--- src/rtl/sopc_pio_pkg.sv ---
// Shared register map and helpers for the Avalon-MM output PIO with pulse support.
package sopc_pio_pkg;

   localparam logic [2:0] ADDR_DATA   = 3'd0;
   localparam logic [2:0] ADDR_MASK   = 3'd1;
   localparam logic [2:0] ADDR_LEN    = 3'd2;
   localparam logic [2:0] ADDR_STATUS = 3'd3;
   localparam logic [2:0] ADDR_SET    = 3'd4;
   localparam logic [2:0] ADDR_CLEAR  = 3'd5;
   localparam logic [2:0] ADDR_TOGGLE = 3'd6;

   localparam int STATUS_BUSY_BIT = 0;

   // Only these writes can raise a DATA bit, so only they can start a pulse.
   function automatic logic is_pulse_source(input logic [2:0] addr);
      return (addr == ADDR_DATA) || (addr == ADDR_SET) || (addr == ADDR_TOGGLE);
   endfunction

endpackage

--- src/rtl/sopc_pio_pulse_timer.sv ---
// Pulse down-counter: load/retrigger on start, expiry strobe when it reaches zero while busy.
module sopc_pio_pulse_timer #(
   parameter int CNT_W = 16
) (
   input  logic             clk,
   input  logic             reset,
   input  logic             start,
   input  logic [CNT_W-1:0] len,
   output logic             busy,
   output logic             expire
);

   logic [CNT_W-1:0] cnt_reg;
   logic             busy_reg;

   assign busy   = busy_reg;
   assign expire = busy_reg && (cnt_reg == '0);

   // A start on the expiry cycle wins: the counter reloads and busy stays set.
   always_ff @(posedge clk) begin
      if (reset) begin
         cnt_reg  <= '0;
         busy_reg <= 1'b0;
      end else if (start) begin
         cnt_reg  <= len;
         busy_reg <= 1'b1;
      end else if (expire) begin
         busy_reg <= 1'b0;
      end else if (busy_reg) begin
         cnt_reg <= cnt_reg - CNT_W'(1);
      end
   end

endmodule

--- src/rtl/sopc_pio_out_ext.sv ---
// Avalon-MM output PIO with set/clear/toggle aliases and self-clearing pulsed bits.
module sopc_pio_out_ext
   import sopc_pio_pkg::*;
#(
   parameter int                    DATA_WIDTH  = 32,
   parameter logic [DATA_WIDTH-1:0] RESET_VALUE = '0,
   parameter int                    CNT_W       = 16
) (
   input  logic                  clk,
   input  logic                  reset,
   input  logic [2:0]            address,
   input  logic                  chipselect,
   input  logic                  write_n,
   input  logic                  read_n,
   input  logic [31:0]           writedata,
   output logic [31:0]           readdata,
   output logic [DATA_WIDTH-1:0] out_port
);

   logic                  wr_en;
   logic                  rd_en;
   logic [DATA_WIDTH-1:0] wd;
   logic [DATA_WIDTH-1:0] data_reg;
   logic [DATA_WIDTH-1:0] data_post;
   logic [DATA_WIDTH-1:0] data_next;
   logic [DATA_WIDTH-1:0] mask_reg;
   logic [DATA_WIDTH-1:0] rise;
   logic [CNT_W-1:0]      len_reg;
   logic [31:0]           readdata_reg;
   logic [31:0]           readdata_next;
   logic                  busy;
   logic                  expire;
   logic                  start;

   assign wr_en    = chipselect && !write_n;
   assign rd_en    = chipselect && !read_n;
   assign wd       = writedata[DATA_WIDTH-1:0];
   assign out_port = data_reg;
   assign readdata = readdata_reg;

   // Expiry clears first; the bus write then operates on the post-expiry value.
   assign data_post = expire ? (data_reg & ~mask_reg) : data_reg;

   always_comb begin
      data_next = data_post;
      if (wr_en) begin
         case (address)
            ADDR_DATA:   data_next = wd;
            ADDR_SET:    data_next = data_post | wd;
            ADDR_CLEAR:  data_next = data_post & ~wd;
            ADDR_TOGGLE: data_next = data_post ^ wd;
            default:     data_next = data_post;
         endcase
      end
   end

   generate
      for (genvar gi = 0; gi < DATA_WIDTH; gi++) begin : g_rise
         assign rise[gi] = mask_reg[gi] && !data_post[gi] && data_next[gi];
      end
   endgenerate

   assign start = wr_en && is_pulse_source(address) && (|rise);

   sopc_pio_pulse_timer #(
      .CNT_W (CNT_W)
   ) u_timer (
      .clk    (clk),
      .reset  (reset),
      .start  (start),
      .len    (len_reg),
      .busy   (busy),
      .expire (expire)
   );

   always_comb begin
      readdata_next = '0;
      case (address)
         ADDR_DATA:   readdata_next = 32'(data_reg);
         ADDR_MASK:   readdata_next = 32'(mask_reg);
         ADDR_LEN:    readdata_next = 32'(len_reg);
         ADDR_STATUS: readdata_next[STATUS_BUSY_BIT] = busy;
         default:     readdata_next = '0;
      endcase
   end

   always_ff @(posedge clk) begin
      if (reset) begin
         data_reg     <= RESET_VALUE;
         mask_reg     <= '0;
         len_reg      <= '0;
         readdata_reg <= '0;
      end else begin
         data_reg <= data_next;
         if (wr_en && address == ADDR_MASK) begin
            mask_reg <= wd;
         end
         if (wr_en && address == ADDR_LEN) begin
            len_reg <= writedata[CNT_W-1:0];
         end
         if (rd_en) begin
            readdata_reg <= readdata_next;
         end
      end
   end

endmodule

--- config.mk ---
export PLATFORM = ihp-sg13g2
export DESIGN_NAME = sopc_pio_out_ext
export DESIGN_NICKNAME = d
export VERILOG_FILES = /design/src/rtl/sopc_pio_pkg.sv /design/src/rtl/sopc_pio_pulse_timer.sv /design/src/rtl/sopc_pio_out_ext.sv
export SDC_FILE = /design/constraint.sdc
export NUM_CORES = 1
export LEC_CHECK = 0
export BUFFER_PORTS_ARGS = -buffer_cell sg13g2_buf_2
export CAP_MARGIN = 0
export CORE_MARGIN = 24
export CORE_UTILIZATION = 64
export DETAILED_ROUTE_END_ITERATION = 7
export PLACE_DENSITY = 0.88
export SYNTH_ARGS = -nofsm -noshare
export SYNTH_HDL_FRONTEND = slang
export SYNTH_SLANG_ARGS = --single-unit
--- constraint.sdc ---
create_clock -name clk -period 4.03 [get_ports clk]
set_input_delay 0.2015 -clock clk [delete_from_list [all_inputs] [get_ports clk]]
set_output_delay 0.2015 -clock clk [all_outputs]
set_load 0.02 [all_outputs]
Word level (Yosys, flattened, before mapping)
Cells that the tools add are included.

word-level totals
  bits in registers = 129
  word-level logic and storage cells = 143

cells by class
  add/subtract/negate cells = 1
  multiplexer cells = 10
  bitwise gates (word level) = 6
  equal/unequal tests = 7
  reduce and logical (&&, ||, !) cells = 113

operators with widths
  cell                   count
  $pmux 32 s4            1
  $pmux 31 s3            1
  $logic_and 1x1->1      71
  $and 32x32->32         2
  $mux 32                2
  $not 32->32            2
  $mux 16                3
  $logic_not 1->1        34
  $or 32x32->32          1
  $reduce_or 32->1       1
  $xor 32x32->32         1
  $logic_not 16->1       1
  $sub 16x1->16 const B  1
  $eq 3x3->1 const B     3
  $eq 3x2->1 const B     2
  $pmux 1 s4             1
  $reduce_bool 2->1      2
  $eq 3x1->1 const B     1
  $logic_not 3->1        1
  $logic_or 1x1->1       2
  $mux 1                 2
  $ne 2x1->1 const B     1
  $reduce_and 2->1       1

Logic depth before layout (Yosys ltp)
Gate-level depths: netlist of the first run.

  word-level depth = 11
  mapped depth = 12

Hierarchy
Synthesis of the first run repeated with hierarchy kept, for this count alone.

unflattened totals
  cells, all modules = 936
  area total of the unflattened synthesis = 14105.0 µm²

by module, submodules not included
  module                sequential area each (µm²)  cells each  area each (µm²)  times used
  sopc_pio_out_ext      5486.7                      818         12287.1          1
  sopc_pio_pulse_timer  832.8                       118         1817.9           1

Least setup slack after synthesis of the first run
No wires, ideal clock.

  path kind = flip-flop to flip-flop
  from = register u_timer.cnt_reg[8]
  to = register u_timer.cnt_reg[11]
  slack = 2255 ps
  arrival = 1653 ps
  required time = 3908 ps
  cell stages (with the launch flop) = 12
  clock period less this slack = 1775 ps
  path through = dfrbpq_1 > buf_8 > nor4_2 > nand3_1 > buf_4 > or4_1 > a221oi_1 > and3_1 > or4_1 > buf_8 > buf_16 > mux2_1

between the ends
  word-level cells in the longest chain between the ends = 11
  elaborated cells between the ends (all ways) = 113

ends and longest elaborated chain
  what                                                       RTL line                    source
  from (decl)                                                sopc_pio_pulse_timer.sv:13  logic [CNT_W-1:0] cnt_reg;
  from (signal assigned)                                     sopc_pio_pulse_timer.sv:25  cnt_reg <= len;
  from (signal assigned)                                     sopc_pio_pulse_timer.sv:30  cnt_reg <= cnt_reg - CNT_W'(1);
  $logic_not 16->1                                           sopc_pio_pulse_timer.sv:17  assign expire = busy_reg && (cnt_reg == '0);
  $logic_and 1x1->1                                          sopc_pio_pulse_timer.sv:17
  $mux 32                                                    sopc_pio_out_ext.sv:42      assign data_post = expire ? (data_reg & ~mask_reg) : data_reg;
  $xor 32x32->32 (tied with other cells)                     sopc_pio_out_ext.sv:51      ADDR_TOGGLE: data_next = data_post ^ wd;
  $pmux 32 s4                                                sopc_pio_out_ext.sv:47      case (address)
  $mux 32                                                    sopc_pio_out_ext.sv:46      if (wr_en) begin
  $logic_and 1x1->1                                          sopc_pio_out_ext.sv:59      assign rise[gi] = mask_reg[gi] && !data_post[gi] && data_next[gi];
  $reduce_or 32->1                                           sopc_pio_out_ext.sv:63      assign start = wr_en && is_pulse_source(address) && (|rise);
  $logic_and 1x1->1                                          sopc_pio_out_ext.sv:63
  $ne 2x1->1 (no line) or $reduce_bool 2->1 (tied branches)  --
  $reduce_and 2->1 (no line)                                 --

Parallel ways exist; a longest one is shown, timed or not. The select of a mux whose other input is x is not followed.
A chain may end at the register's enable or synchronous reset.

Worst setup path after layout of the first run
  from = register u_timer.cnt_reg[8]
  to = register u_timer.cnt_reg[10]

Same word-level chain as after synthesis.

==> impl_metrics.csv, run 1 <==
group,metric,value,unit
power_and_ir_drop,clock_power_share,45.5,%
route,wl_per_cell,29.3,µm
clocking,clock-sinks,129,
sta,rsz0062_at_grt,"false",
placement,dp_hpwl,27.7,mm
finish,ff_latch_area,6320,µm²
sta,fin_setup_tns,0,ps
power_and_ir_drop,intPower,3010,µW
sta,tightest_slew,375,ps
floorplanning,core,22100,µm²
floorplanning,start_util,65.3,%
clocking,cts_tree,"built",
route,postRouteAntennaNets,0,
worst_setup_path,worstSetupPathType,"flip-flop to flip-flop",
finish,mostFrequentLayoutCell,"nand2_1",
sta,setup_viol,0,
route,wl_metal4,2.78,mm
sta,finalHoldViolCount,0,
worst_setup_path,rr_worst_depth,10,
global_route,grt_pass1_vias,8052,
clocking,post_cts_resized,0,
finish,multi_input_area,7030,µm²
finish,n_antenna_cell,0,
finish,drive_gt1_share,12.4,%
logic_synthesis,synth_area,14500,µm²
global_route,grt_pass1_wl,56.2,mm
sta,min_period,2450,ps
route,finalWirelength,37.1,mm
clocking,ctsRootBufferMaster,"buf_8",
route,metal3_wirelength,16.4,mm
worst_setup_path,required,4280,ps
floorplanning,dieArea,39300,µm²
floorplanning,rows,39,
run_status,status,"complete, but fails checks",
worst_setup_path,startpoint_type,"flip-flop",
logic_synthesis,ys_types,32,
sta,drv_fanout,1,
logic_synthesis,syn_avg_cell_area,14.5,µm²
finish,n_fill_cell,879,
worst_setup_path,path_max_fanout,8,
worst_setup_path,worst_ep_arrival_time,2690,ps
floorplanning,die_w,198,µm
power_and_ir_drop,p_total,3670,µW
logic_synthesis,ys_ff_latch,129,
sta,slew_headroom,85.1,%
sta,fin_crit_sh,60.7,%
power_and_ir_drop,p_sw,657,µW
placement,placed_area,16100,µm²
floorplanning,io_pins,104,
sta,fmax,0.409,GHz
logic_synthesis,synth_seq_area_share,43.7,%
route,via_count,8246,
power_and_ir_drop,power.density,208,nW/µm²
logic_synthesis,ys_warn_count,1,
global_route,grt_max_degree,17,
finish,fin_area,17700,µm²
worst_setup_path,worst_setup_path_end_kind,"flip-flop",
clocking,clk_pin_slew,30,ps
clocking,cts_setup_buffers,0,
run_status,failed_checks,"max-fanout violations",
clocking,clock_path_buffers,3,
power_and_ir_drop,comb_power_share,6.0,%
sta,maxSlewViolCount,0,
power_and_ir_drop,seq_power_share,48.5,%
placement,portBuffers,103,
global_route,grtUsageTotal,12.5,%
floorplanning,die_h,198,µm
clocking,h-tree-depth,5,
power_and_ir_drop,p_sw_share,17.9,%
hold_path,hold_depth,3,
sta,clock-skew-final,11.0,ps
finish,syn_to_final_growth,22.0,%
finish,mostFrequentLayoutCells,"155 x nand2_1, 129 x dfrbpq_1, 129 x tiehi",
clocking,insertion_delay,380,ps
finish,final_nets,1306,
hold_path,min_path_type,"input pin to flip-flop",
power_and_ir_drop,ir_drop,17300,µV
run,max_cap_viol_count,0,
route,firstDrtPassIters,5,
global_route,grt-ovfl-total,0,
finish,final_core_util,79.7,%
global_route,antenna_found_initial,0,
route,drt-metal2-wl,17.8,mm
floorplanning,taps,0,
route,drc,0,
clocking,cts_made_buffers,49,
placement,gp_congestion,0.555,
route,drtIter0Drc,779,
route,vias_per_cell,6.52,
power_and_ir_drop,power_leakage,0.403,µW
logic_synthesis,postSynthCellCount,996,
## critical path: stages, from the launching register on
cell      delay [ps]
dfrbpq_1         220
nor4_2           260
nand3_1          270
buf_1            210
or2_1            210
buf_1            140
mux2_1           150
and3_1           150
or4_1            250
buf_1            260
mux2_1           210
## kinds of logic after synthesis
logic type             synth area share (%)
AO/OA/AOI/OAI                          20.3
XOR/XNOR                              0.702
buffers and inverters                  7.70
flip-flops                             43.7
multiplexers                           3.02
other                                0.0502
AND/OR/NAND/NOR                        24.5
## layer usage
metal | track usage, % | vias to the layer above | part of all wire (%)
Metal1 | - | 3962 | -
Metal2 | 31.0 | 3823 | 48
Metal3 | 19.7 | 450 | 44
Metal4 | 0.644 | 11 | 7.5
Metal5 | 0 | - | 0.18
## power groups by stage
stage	logic, µW	registers (µW)	clock network, µW
after floorplan	131	1800	0
after global placement	205	1790	0
after detailed placement	208	1790	0
after CTS	212	1780	1670
after global routing	238	1780	1740
final	219	1780	1670
## worst paths after layout
kind,to,slack [ps],start
max reg2reg,u_timer.cnt_reg[10],1580,u_timer.cnt_reg[8]
min,mask_reg[7],40,writedata[7]
min reg2reg,readdata[20],320,readdata[20]
max,u_timer.cnt_reg[10],1580,u_timer.cnt_reg[8]
## what timing repair did
| action | CTS | global route |
|---|---|---|
| endpoints found under the hold margin | 3 | 0 |
| hold buffers | 1 | 0 |
| endpoints found under the setup margin | 0 | 0 |
## through the flow
stage	hold slack (ps)	worst slack, ps	instances
after floorplan	285	2260	1124
after global placement	303	1770	1214
after detailed placement	303	1650	1214
after CTS	16.2	1630	1265
after global routing	11.9	1420	1265
final	39.6	1580	1265
## final cells by class
type / count / share of cell area [%]
clock buffer: 49 / 8.52
timing repair buffer: 200 / 9.33
inverter: 38 / 1.20
tie: 129 / 5.30
multi-input combinational: 719 / 39.8
clock inverter: 1 / 0.0308
sequential: 129 / 35.8
## Yosys cell counts
cell type / instances / area, µm²
or4_1: 7 / 102
a221oi_1: 50 / 726
nor4_1: 5 / 54.4
and2_1: 39 / 354
buf_16: 1 / 45.4
inv_1: 37 / 201
nand4_1: 11 / 120
a21oi_1: 61 / 553
mux2_1: 22 / 399
nand2b_1: 14 / 127
nand3b_1: 26 / 330
nand2_1: 155 / 1120
nor2b_1: 33 / 299
xnor2_1: 4 / 58.1
buf_8: 2 / 47.2
buf_4: 4 / 58.1
nor4_2: 4 / 87.1
mux4_1: 1 / 38.1
o21ai_1: 104 / 943
buf_2: 6 / 54.4
and3_1: 4 / 50.8
a22oi_1: 31 / 336
buf_1: 96 / 697
nor2_1: 80 / 581
or2_1: 2 / 18.1
dfrbpq_1: 129 / 6320
a21o_1: 30 / 381
tiehi: 1 / 7.26
inv_4: 1 / 10.9
nor3_1: 25 / 227
xor2_1: 3 / 43.5
nand3_1: 8 / 72.6
(Power assumes the default switching activity.)
==> inputs of run 2 (changes only) <==
--- a/config.mk
+++ b/config.mk
@@ -8,9 +8,9 @@
 export BUFFER_PORTS_ARGS = -buffer_cell sg13g2_buf_2
 export CAP_MARGIN = 0
 export CORE_MARGIN = 24
-export CORE_UTILIZATION = 64
+export CORE_UTILIZATION = 59
 export DETAILED_ROUTE_END_ITERATION = 7
-export PLACE_DENSITY = 0.88
+export PLACE_DENSITY = 0.82
 export SYNTH_ARGS = -nofsm -noshare
 export SYNTH_HDL_FRONTEND = slang
 export SYNTH_SLANG_ARGS = --single-unit
==> constraint.sdc (replaced) <==
create_clock -name clk -period 2.54 [get_ports clk]
set_input_delay 0.127 -clock clk [delete_from_list [all_inputs] [get_ports clk]]
set_output_delay 0.127 -clock clk [all_outputs]
set_load 0.02 [all_outputs]
==> run 2 against run 1 <==
Compared with the run above:
- the flow still finishes with violations (max-fanout violations)
- first-iteration DRC count down 7.4%
- clock power is 57% higher
- clock skew fell by 1.8 ps
- wire length fell by 1.3%
- global-route usage decreased by 0.89 points
- core utilization is 2.9 points lower
- sequential cell count unchanged
- critical path type unchanged
- critical endpoint is now out_port[0]
- highest routed layer unchanged
==> impl_metrics.csv, run 2 (synthesis gave the netlist of run 1 again) <==
group,metric,value,unit
route,wl_metal4,2.64,mm
finish,mostFrequentLayoutCells,"155 x nand2_1, 129 x dfrbpq_1, 129 x tiehi",
route,finalWirelength,36.6,mm
power_and_ir_drop,ir_drop,15300,µV
placement,dp_hpwl,27.7,mm
route,vias_per_cell,6.38,
route,wl_per_cell,28.2,µm
route,drc,0,
worst_setup_path,crit_path_max_incr_delay,400,ps
floorplanning,die_w,205,µm
placement,portBuffers,103,
route,firstDrtPassIters,5,
run_status,status,"complete, but fails checks",
sta,drv_fanout,1,
global_route,grt-ovfl-total,0,
route,drt-metal2-wl,17.4,mm
clocking,h-tree-depth,5,
finish,final_nets,1338,
route,metal3_wirelength,16.3,mm
placement,placed_area,16100,µm²
sta,maxSlewViolCount,0,
power_and_ir_drop,power.density,321,nW/µm²
sta,fmax,0.435,GHz
finish,final_cells,1297,
clocking,cts_tree,"built",
clocking,cts_made_buffers,49,
sta,clock-skew-final,9.27,ps
floorplanning,dieArea,41900,µm²
clocking,ctsRootBufferMaster,"buf_8",
worst_setup_path,worstSetupPathType,"flip-flop to flip-flop",
sta,finalHoldViolCount,0,
sta,tightest_slew,482,ps
floorplanning,die_h,205,µm
worst_setup_path,path_max_fanout,8,
floorplanning,io_pins,104,
floorplanning,rows,40,
run_status,failed_checks,"max-fanout violations",
finish,fin_area,18200,µm²
global_route,grt_max_degree,17,
worst_setup_path,startpoint_type,"flip-flop",
sta,hold_slack,14.3,ps
route,via_count,8269,
finish,drive_gt1_share,12.3,%
worst_setup_path,r2r_slack,240,ps
route,postRouteAntennaNets,0,
global_route,grt_pass1_vias,8054,
floorplanning,core,23700,µm²
sta,rsz0062_at_grt,"false",
placement,placed_cells,1212,
global_route,grt_pass1_wl,56.0,mm
run,max_cap_viol_count,0,
worst_setup_path,worst_ep_arrival_time,2560,ps
worst_setup_path,required,2800,ps
power_and_ir_drop,power_leakage,0.465,µW
route,drtIter0Drc,721,
clocking,clk_pin_slew,20,ps
sta,slew_headroom,80.8,%
finish,mostFrequentLayoutCell,"nand2_1",
finish,n_antenna_cell,0,
worst_setup_path,worst_path_max_delay_cell,"dlygate4sd3_1",
clocking,clock_path_buffers,3,
floorplanning,taps,0,
worst_setup_path,worst_setup_path_end_kind,"flip-flop",
clocking,clock-sinks,129,
global_route,grtUsageTotal,11.6,%
clocking,insertion_delay,370,ps
floorplanning,start_util,61.2,%
worst_setup_path,worstPathCellList,"nor4_2 -> nand3_1 -> or2_1 -> buf_1 -> buf_1 -> o21ai_1 -> o21ai_1 -> a21o_1 -> a221oi_1 -> dlygate4sd3_1",
sta,min_period,2300,ps
finish,syn_to_final_growth,25.6,%
hold_path,min_path_type,"input pin to flip-flop",
sta,setup_viol,0,
global_route,antenna_found_initial,0,
placement,gp_congestion,0.557,
sta,fin_crit_sh,90.6,%
sta,fin_setup_tns,0,ps
==> run 2: changes by cell type in the layout (fill, tap and decap cells not counted), sizes merged <==
cell         change
dlygate4sd3     +32
==> run 2: repair_timing <==
action | in CTS | in global routing
setup buffers | 0 | 2
endpoints found under the hold margin | 61 | 0
hold buffers | 33 | 0
setup endpoints to repair | 0 | 1
resized for setup | 0 | 0
==> run 2: path summary, 6_finish.rpt <==
kind / cells past startpoint / from / endpoint
setup / recovery: 10 / u_timer.cnt_reg[8] / out_port[0]
hold reg to reg: 2 / readdata[21] / readdata[21]
setup reg to reg: 10 / u_timer.cnt_reg[8] / out_port[0]
hold / removal: 3 / writedata[15] / mask_reg[15]
==> run 2: report_power, final <==
group          switching [µW]  internal, µW
Sequential               24.1          2800
Clock                     765          1870
Combinational             234           141
==> run 2: cell type report <==
cell class | instances | area (µm²)
multi-input combinational | 719 | 7030
sequential | 129 | 6320
fill | 1025 | 5480
timing repair buffer | 232 | 2170
clock buffer | 49 | 1500
tie | 129 | 936
inverter | 38 | 212
clock inverter | 1 | 5.44
==> run 2: metrics by stage <==
step	total power [µW]	util (%)	worst slack, ps
after global placement	3170	68.1	388
final	5830	76.8	239
after global routing	5980	76.8	128
after detailed placement	3180	68.1	275
after floorplan	3060	-	765
after CTS	5830	76.8	188
==> run 2: worst max-delay path: cells and delay by family, from the launching register on <==
family / cells / cell delay (ps)
DFF: 1 / 220
and+or+nand+nor: 3 / 710
AOI/OAI and AO/OA: 4 / 510
buffers and inverters: 3 / 740
==> run 2: routing by layer <==
metal	track usage, %	part of all wire, %
Metal5	0.383	0.88
Metal4	0.598	7.2
Metal3	18.2	45
Metal2	28.3	47
==> inputs of run 3 (changes only) <==
--- a/config.mk
+++ b/config.mk
@@ -7,10 +7,10 @@
 export LEC_CHECK = 0
 export BUFFER_PORTS_ARGS = -buffer_cell sg13g2_buf_2
 export CAP_MARGIN = 0
-export CORE_MARGIN = 24
-export CORE_UTILIZATION = 59
+export CORE_MARGIN = 20
+export CORE_UTILIZATION = 64
 export DETAILED_ROUTE_END_ITERATION = 7
-export PLACE_DENSITY = 0.82
+export PLACE_DENSITY = 0.88
 export SYNTH_ARGS = -nofsm -noshare
 export SYNTH_HDL_FRONTEND = slang
 export SYNTH_SLANG_ARGS = --single-unit
==> constraint.sdc (replaced) <==
create_clock -name clk -period 2.8 [get_ports clk]
set_input_delay 0.14 -clock clk [delete_from_list [all_inputs] [get_ports clk]]
set_output_delay 0.14 -clock clk [all_outputs]
set_load 0.02 [all_outputs]
==> run 3 against run 2 <==
Compared with the run above:
- the run still ends with max-fanout violations unresolved
- count of clock-buffer cells in the layout is the same
- global-route usage is 2.2 points higher
- final cell count is 1.0% lower
- die area decreased by 13%
- core utilization up 4.6 points
- critical endpoint is now out_port[21]
- largest power group unchanged
==> impl_metrics.csv, run 3 (synthesis gave the netlist of run 1 again) <==
group,metric,value,unit
floorplanning,start_util,65.5,%
finish,mostFrequentLayoutCells,"155 x nand2_1, 129 x dfrbpq_1, 129 x tiehi",
route,firstDrtPassIters,5,
worst_setup_path,required,3020,ps
route,postRouteAntennaNets,0,
hold_path,hold_end,"len_reg[12]",
power_and_ir_drop,seq_power_share,48.3,%
finish,n_antenna_cell,0,
finish,final_cells,1284,
route,via_count,8539,
worst_setup_path,r2r_start,"u_timer.cnt_reg[8]",
power_and_ir_drop,power.density,296,nW/µm²
power_and_ir_drop,p_sw_share,18.0,%
sta,slew_headroom,85.4,%
global_route,grt_pass1_vias,8093,
power_and_ir_drop,power_leakage,0.385,µW
finish,drive_gt1_share,12.2,%
sta,setup_viol,0,
floorplanning,die_h,190,µm
route,wl_per_cell,29.3,µm
clocking,cts_tree,"built",
floorplanning,die_w,190,µm
worst_setup_path,worstSetupPathType,"flip-flop to flip-flop",
placement,gp_congestion,0.541,
finish,mostFrequentLayoutCell,"nand2_1",
floorplanning,io_pins,104,
route,drc,0,
power_and_ir_drop,p_sw,959,µW
placement,placed_cells,1212,
worst_setup_path,rr_worst_depth,11,
clocking,h-tree-depth,5,
route,finalWirelength,37.7,mm
worst_setup_path,worst_setup_path_end_kind,"flip-flop",
run_status,status,"complete, but fails checks",
placement,dp_hpwl,27.2,mm
power_and_ir_drop,comb_power_share,6.3,%
global_route,grt_pass1_wl,57.2,mm
route,drt-metal2-wl,17.3,mm
sta,fin_crit_sh,86.5,%
floorplanning,rows,39,
floorplanning,dieArea,36200,µm²
clocking,ctsRootBufferMaster,"buf_8",
sta,finalHoldViolCount,0,
power_and_ir_drop,p_total,5310,µW
floorplanning,core,22100,µm²
finish,final_nets,1325,
worst_setup_path,worst_ep_arrival_time,2640,ps
hold_path,hold_depth,3,
sta,fin_setup_tns,0,ps
global_route,grtUsageTotal,13.8,%
global_route,grt-ovfl-total,0,
hold_path,min_path_type,"input pin to flip-flop",
hold_path,hp-start,"writedata[12]",
run,max_cap_viol_count,0,
sta,min_period,2420,ps
power_and_ir_drop,intPower,4350,µW
sta,rsz0062_at_grt,"false",
clocking,cts_made_buffers,49,
clocking,insertion_delay,380,ps
route,metal3_wirelength,16.7,mm
run_status,failed_checks,"max-fanout violations",
power_and_ir_drop,ir_drop,18300,µV
sta,fmax,0.413,GHz
power_and_ir_drop,clock_power_share,45.4,%
finish,syn_to_final_growth,24.3,%
placement,portBuffers,103,
clocking,clock-sinks,129,
sta,clock-skew-final,11.2,ps
clocking,clock_path_buffers,3,
route,drtIter0Drc,914,
sta,maxSlewViolCount,0,
floorplanning,taps,0,
route,vias_per_cell,6.65,
worst_setup_path,r2r_slack,380,ps
worst_setup_path,startpoint_type,"flip-flop",
worst_setup_path,path_max_fanout,8,
clocking,clk_pin_slew,30,ps
worst_setup_path,rr_endpoint,"out_port[21]",
global_route,antenna_found_initial,0,
route,wl_metal4,3.49,mm
global_route,grt_max_degree,17,
sta,tightest_slew,366,ps
sta,drv_fanout,1,
## run 3: cell count changes in the layout (fill, tap and decap cells not counted)
cell           previous run  this run
buf_2                   105       103
dlygate4sd3_1            33        22
## run 3: per-stage QoR
step / worst slack, ps / hold WS, ps / cell area [µm²] / utilization (%)
after floorplan: 1030 / 246 / 15400 / -
after global placement: 578 / 301 / 16100 / 73.0
after detailed placement: 499 / 301 / 16100 / 73.0
after CTS: 481 / 3.74 / 18000 / 81.4
after global routing: 277 / 2.51 / 18000 / 81.4
final: 379 / 1.71 / 18000 / 81.4
## run 3: critical path, stage by stage, from the launching register on
cell	delay (ps)
dfrbpq_1	220
nor4_2	240
nand3_1	320
buf_1	190
or2_1	180
buf_1	170
buf_1	180
buf_1	200
o21ai_1	180
o21ai_1	100
a21o_1	130
a221oi_1	160
## run 3: repair_timing
action / CTS / global route
endpoints found under the hold margin: 43 / 0
setup buffers: 0 / 0
hold buffers: 22 / 0
gates resized for setup: 0 / 0
## run 3: power by group through the flow
stage / combinational (µW) / sequential [µW] / clock [µW]
global route: 365 / 2570 / 2500
global placement: 294 / 2580 / 0
CTS: 325 / 2570 / 2400
finish: 337 / 2570 / 2410
detailed placement: 301 / 2580 / 0
floorplan: 189 / 2590 / 0
## run 3: metal layers
metal,global-route usage (%),up-vias,share of wire [%]
Metal3,21.6,602,44
Metal1,-,4012,-
Metal4,0.383,20,9.3
Metal5,0,-,0.30
Metal2,34.9,3905,46
## run 3: cell type report
| class | count | area, µm² |
|---|---|---|
| Clock buffer | 49 | 1500 |
| Clock inverter | 1 | 5.44 |
| Fill cell | 869 | 4100 |
| Inverter | 38 | 212 |
| Multi-Input combinational cell | 719 | 7030 |
| Sequential cell | 129 | 6320 |
| Tie cell | 129 | 936 |
| Timing Repair Buffer | 219 | 1980 |
## run 3: worst max-delay path by stage
stage | start | slack, ps | endpoint | depth (start not counted)
global placement | u_timer.cnt_reg[8] | 580 | out_port[22] | 11
finish | u_timer.cnt_reg[8] | 380 | out_port[21] | 11
floorplan | u_timer.cnt_reg[8] | 1030 | u_timer.cnt_reg[11] | 11
global route | u_timer.cnt_reg[8] | 280 | out_port[21] | 11
CTS | u_timer.cnt_reg[8] | 480 | out_port[23] | 11
detailed placement | u_timer.cnt_reg[8] | 500 | out_port[25] | 11
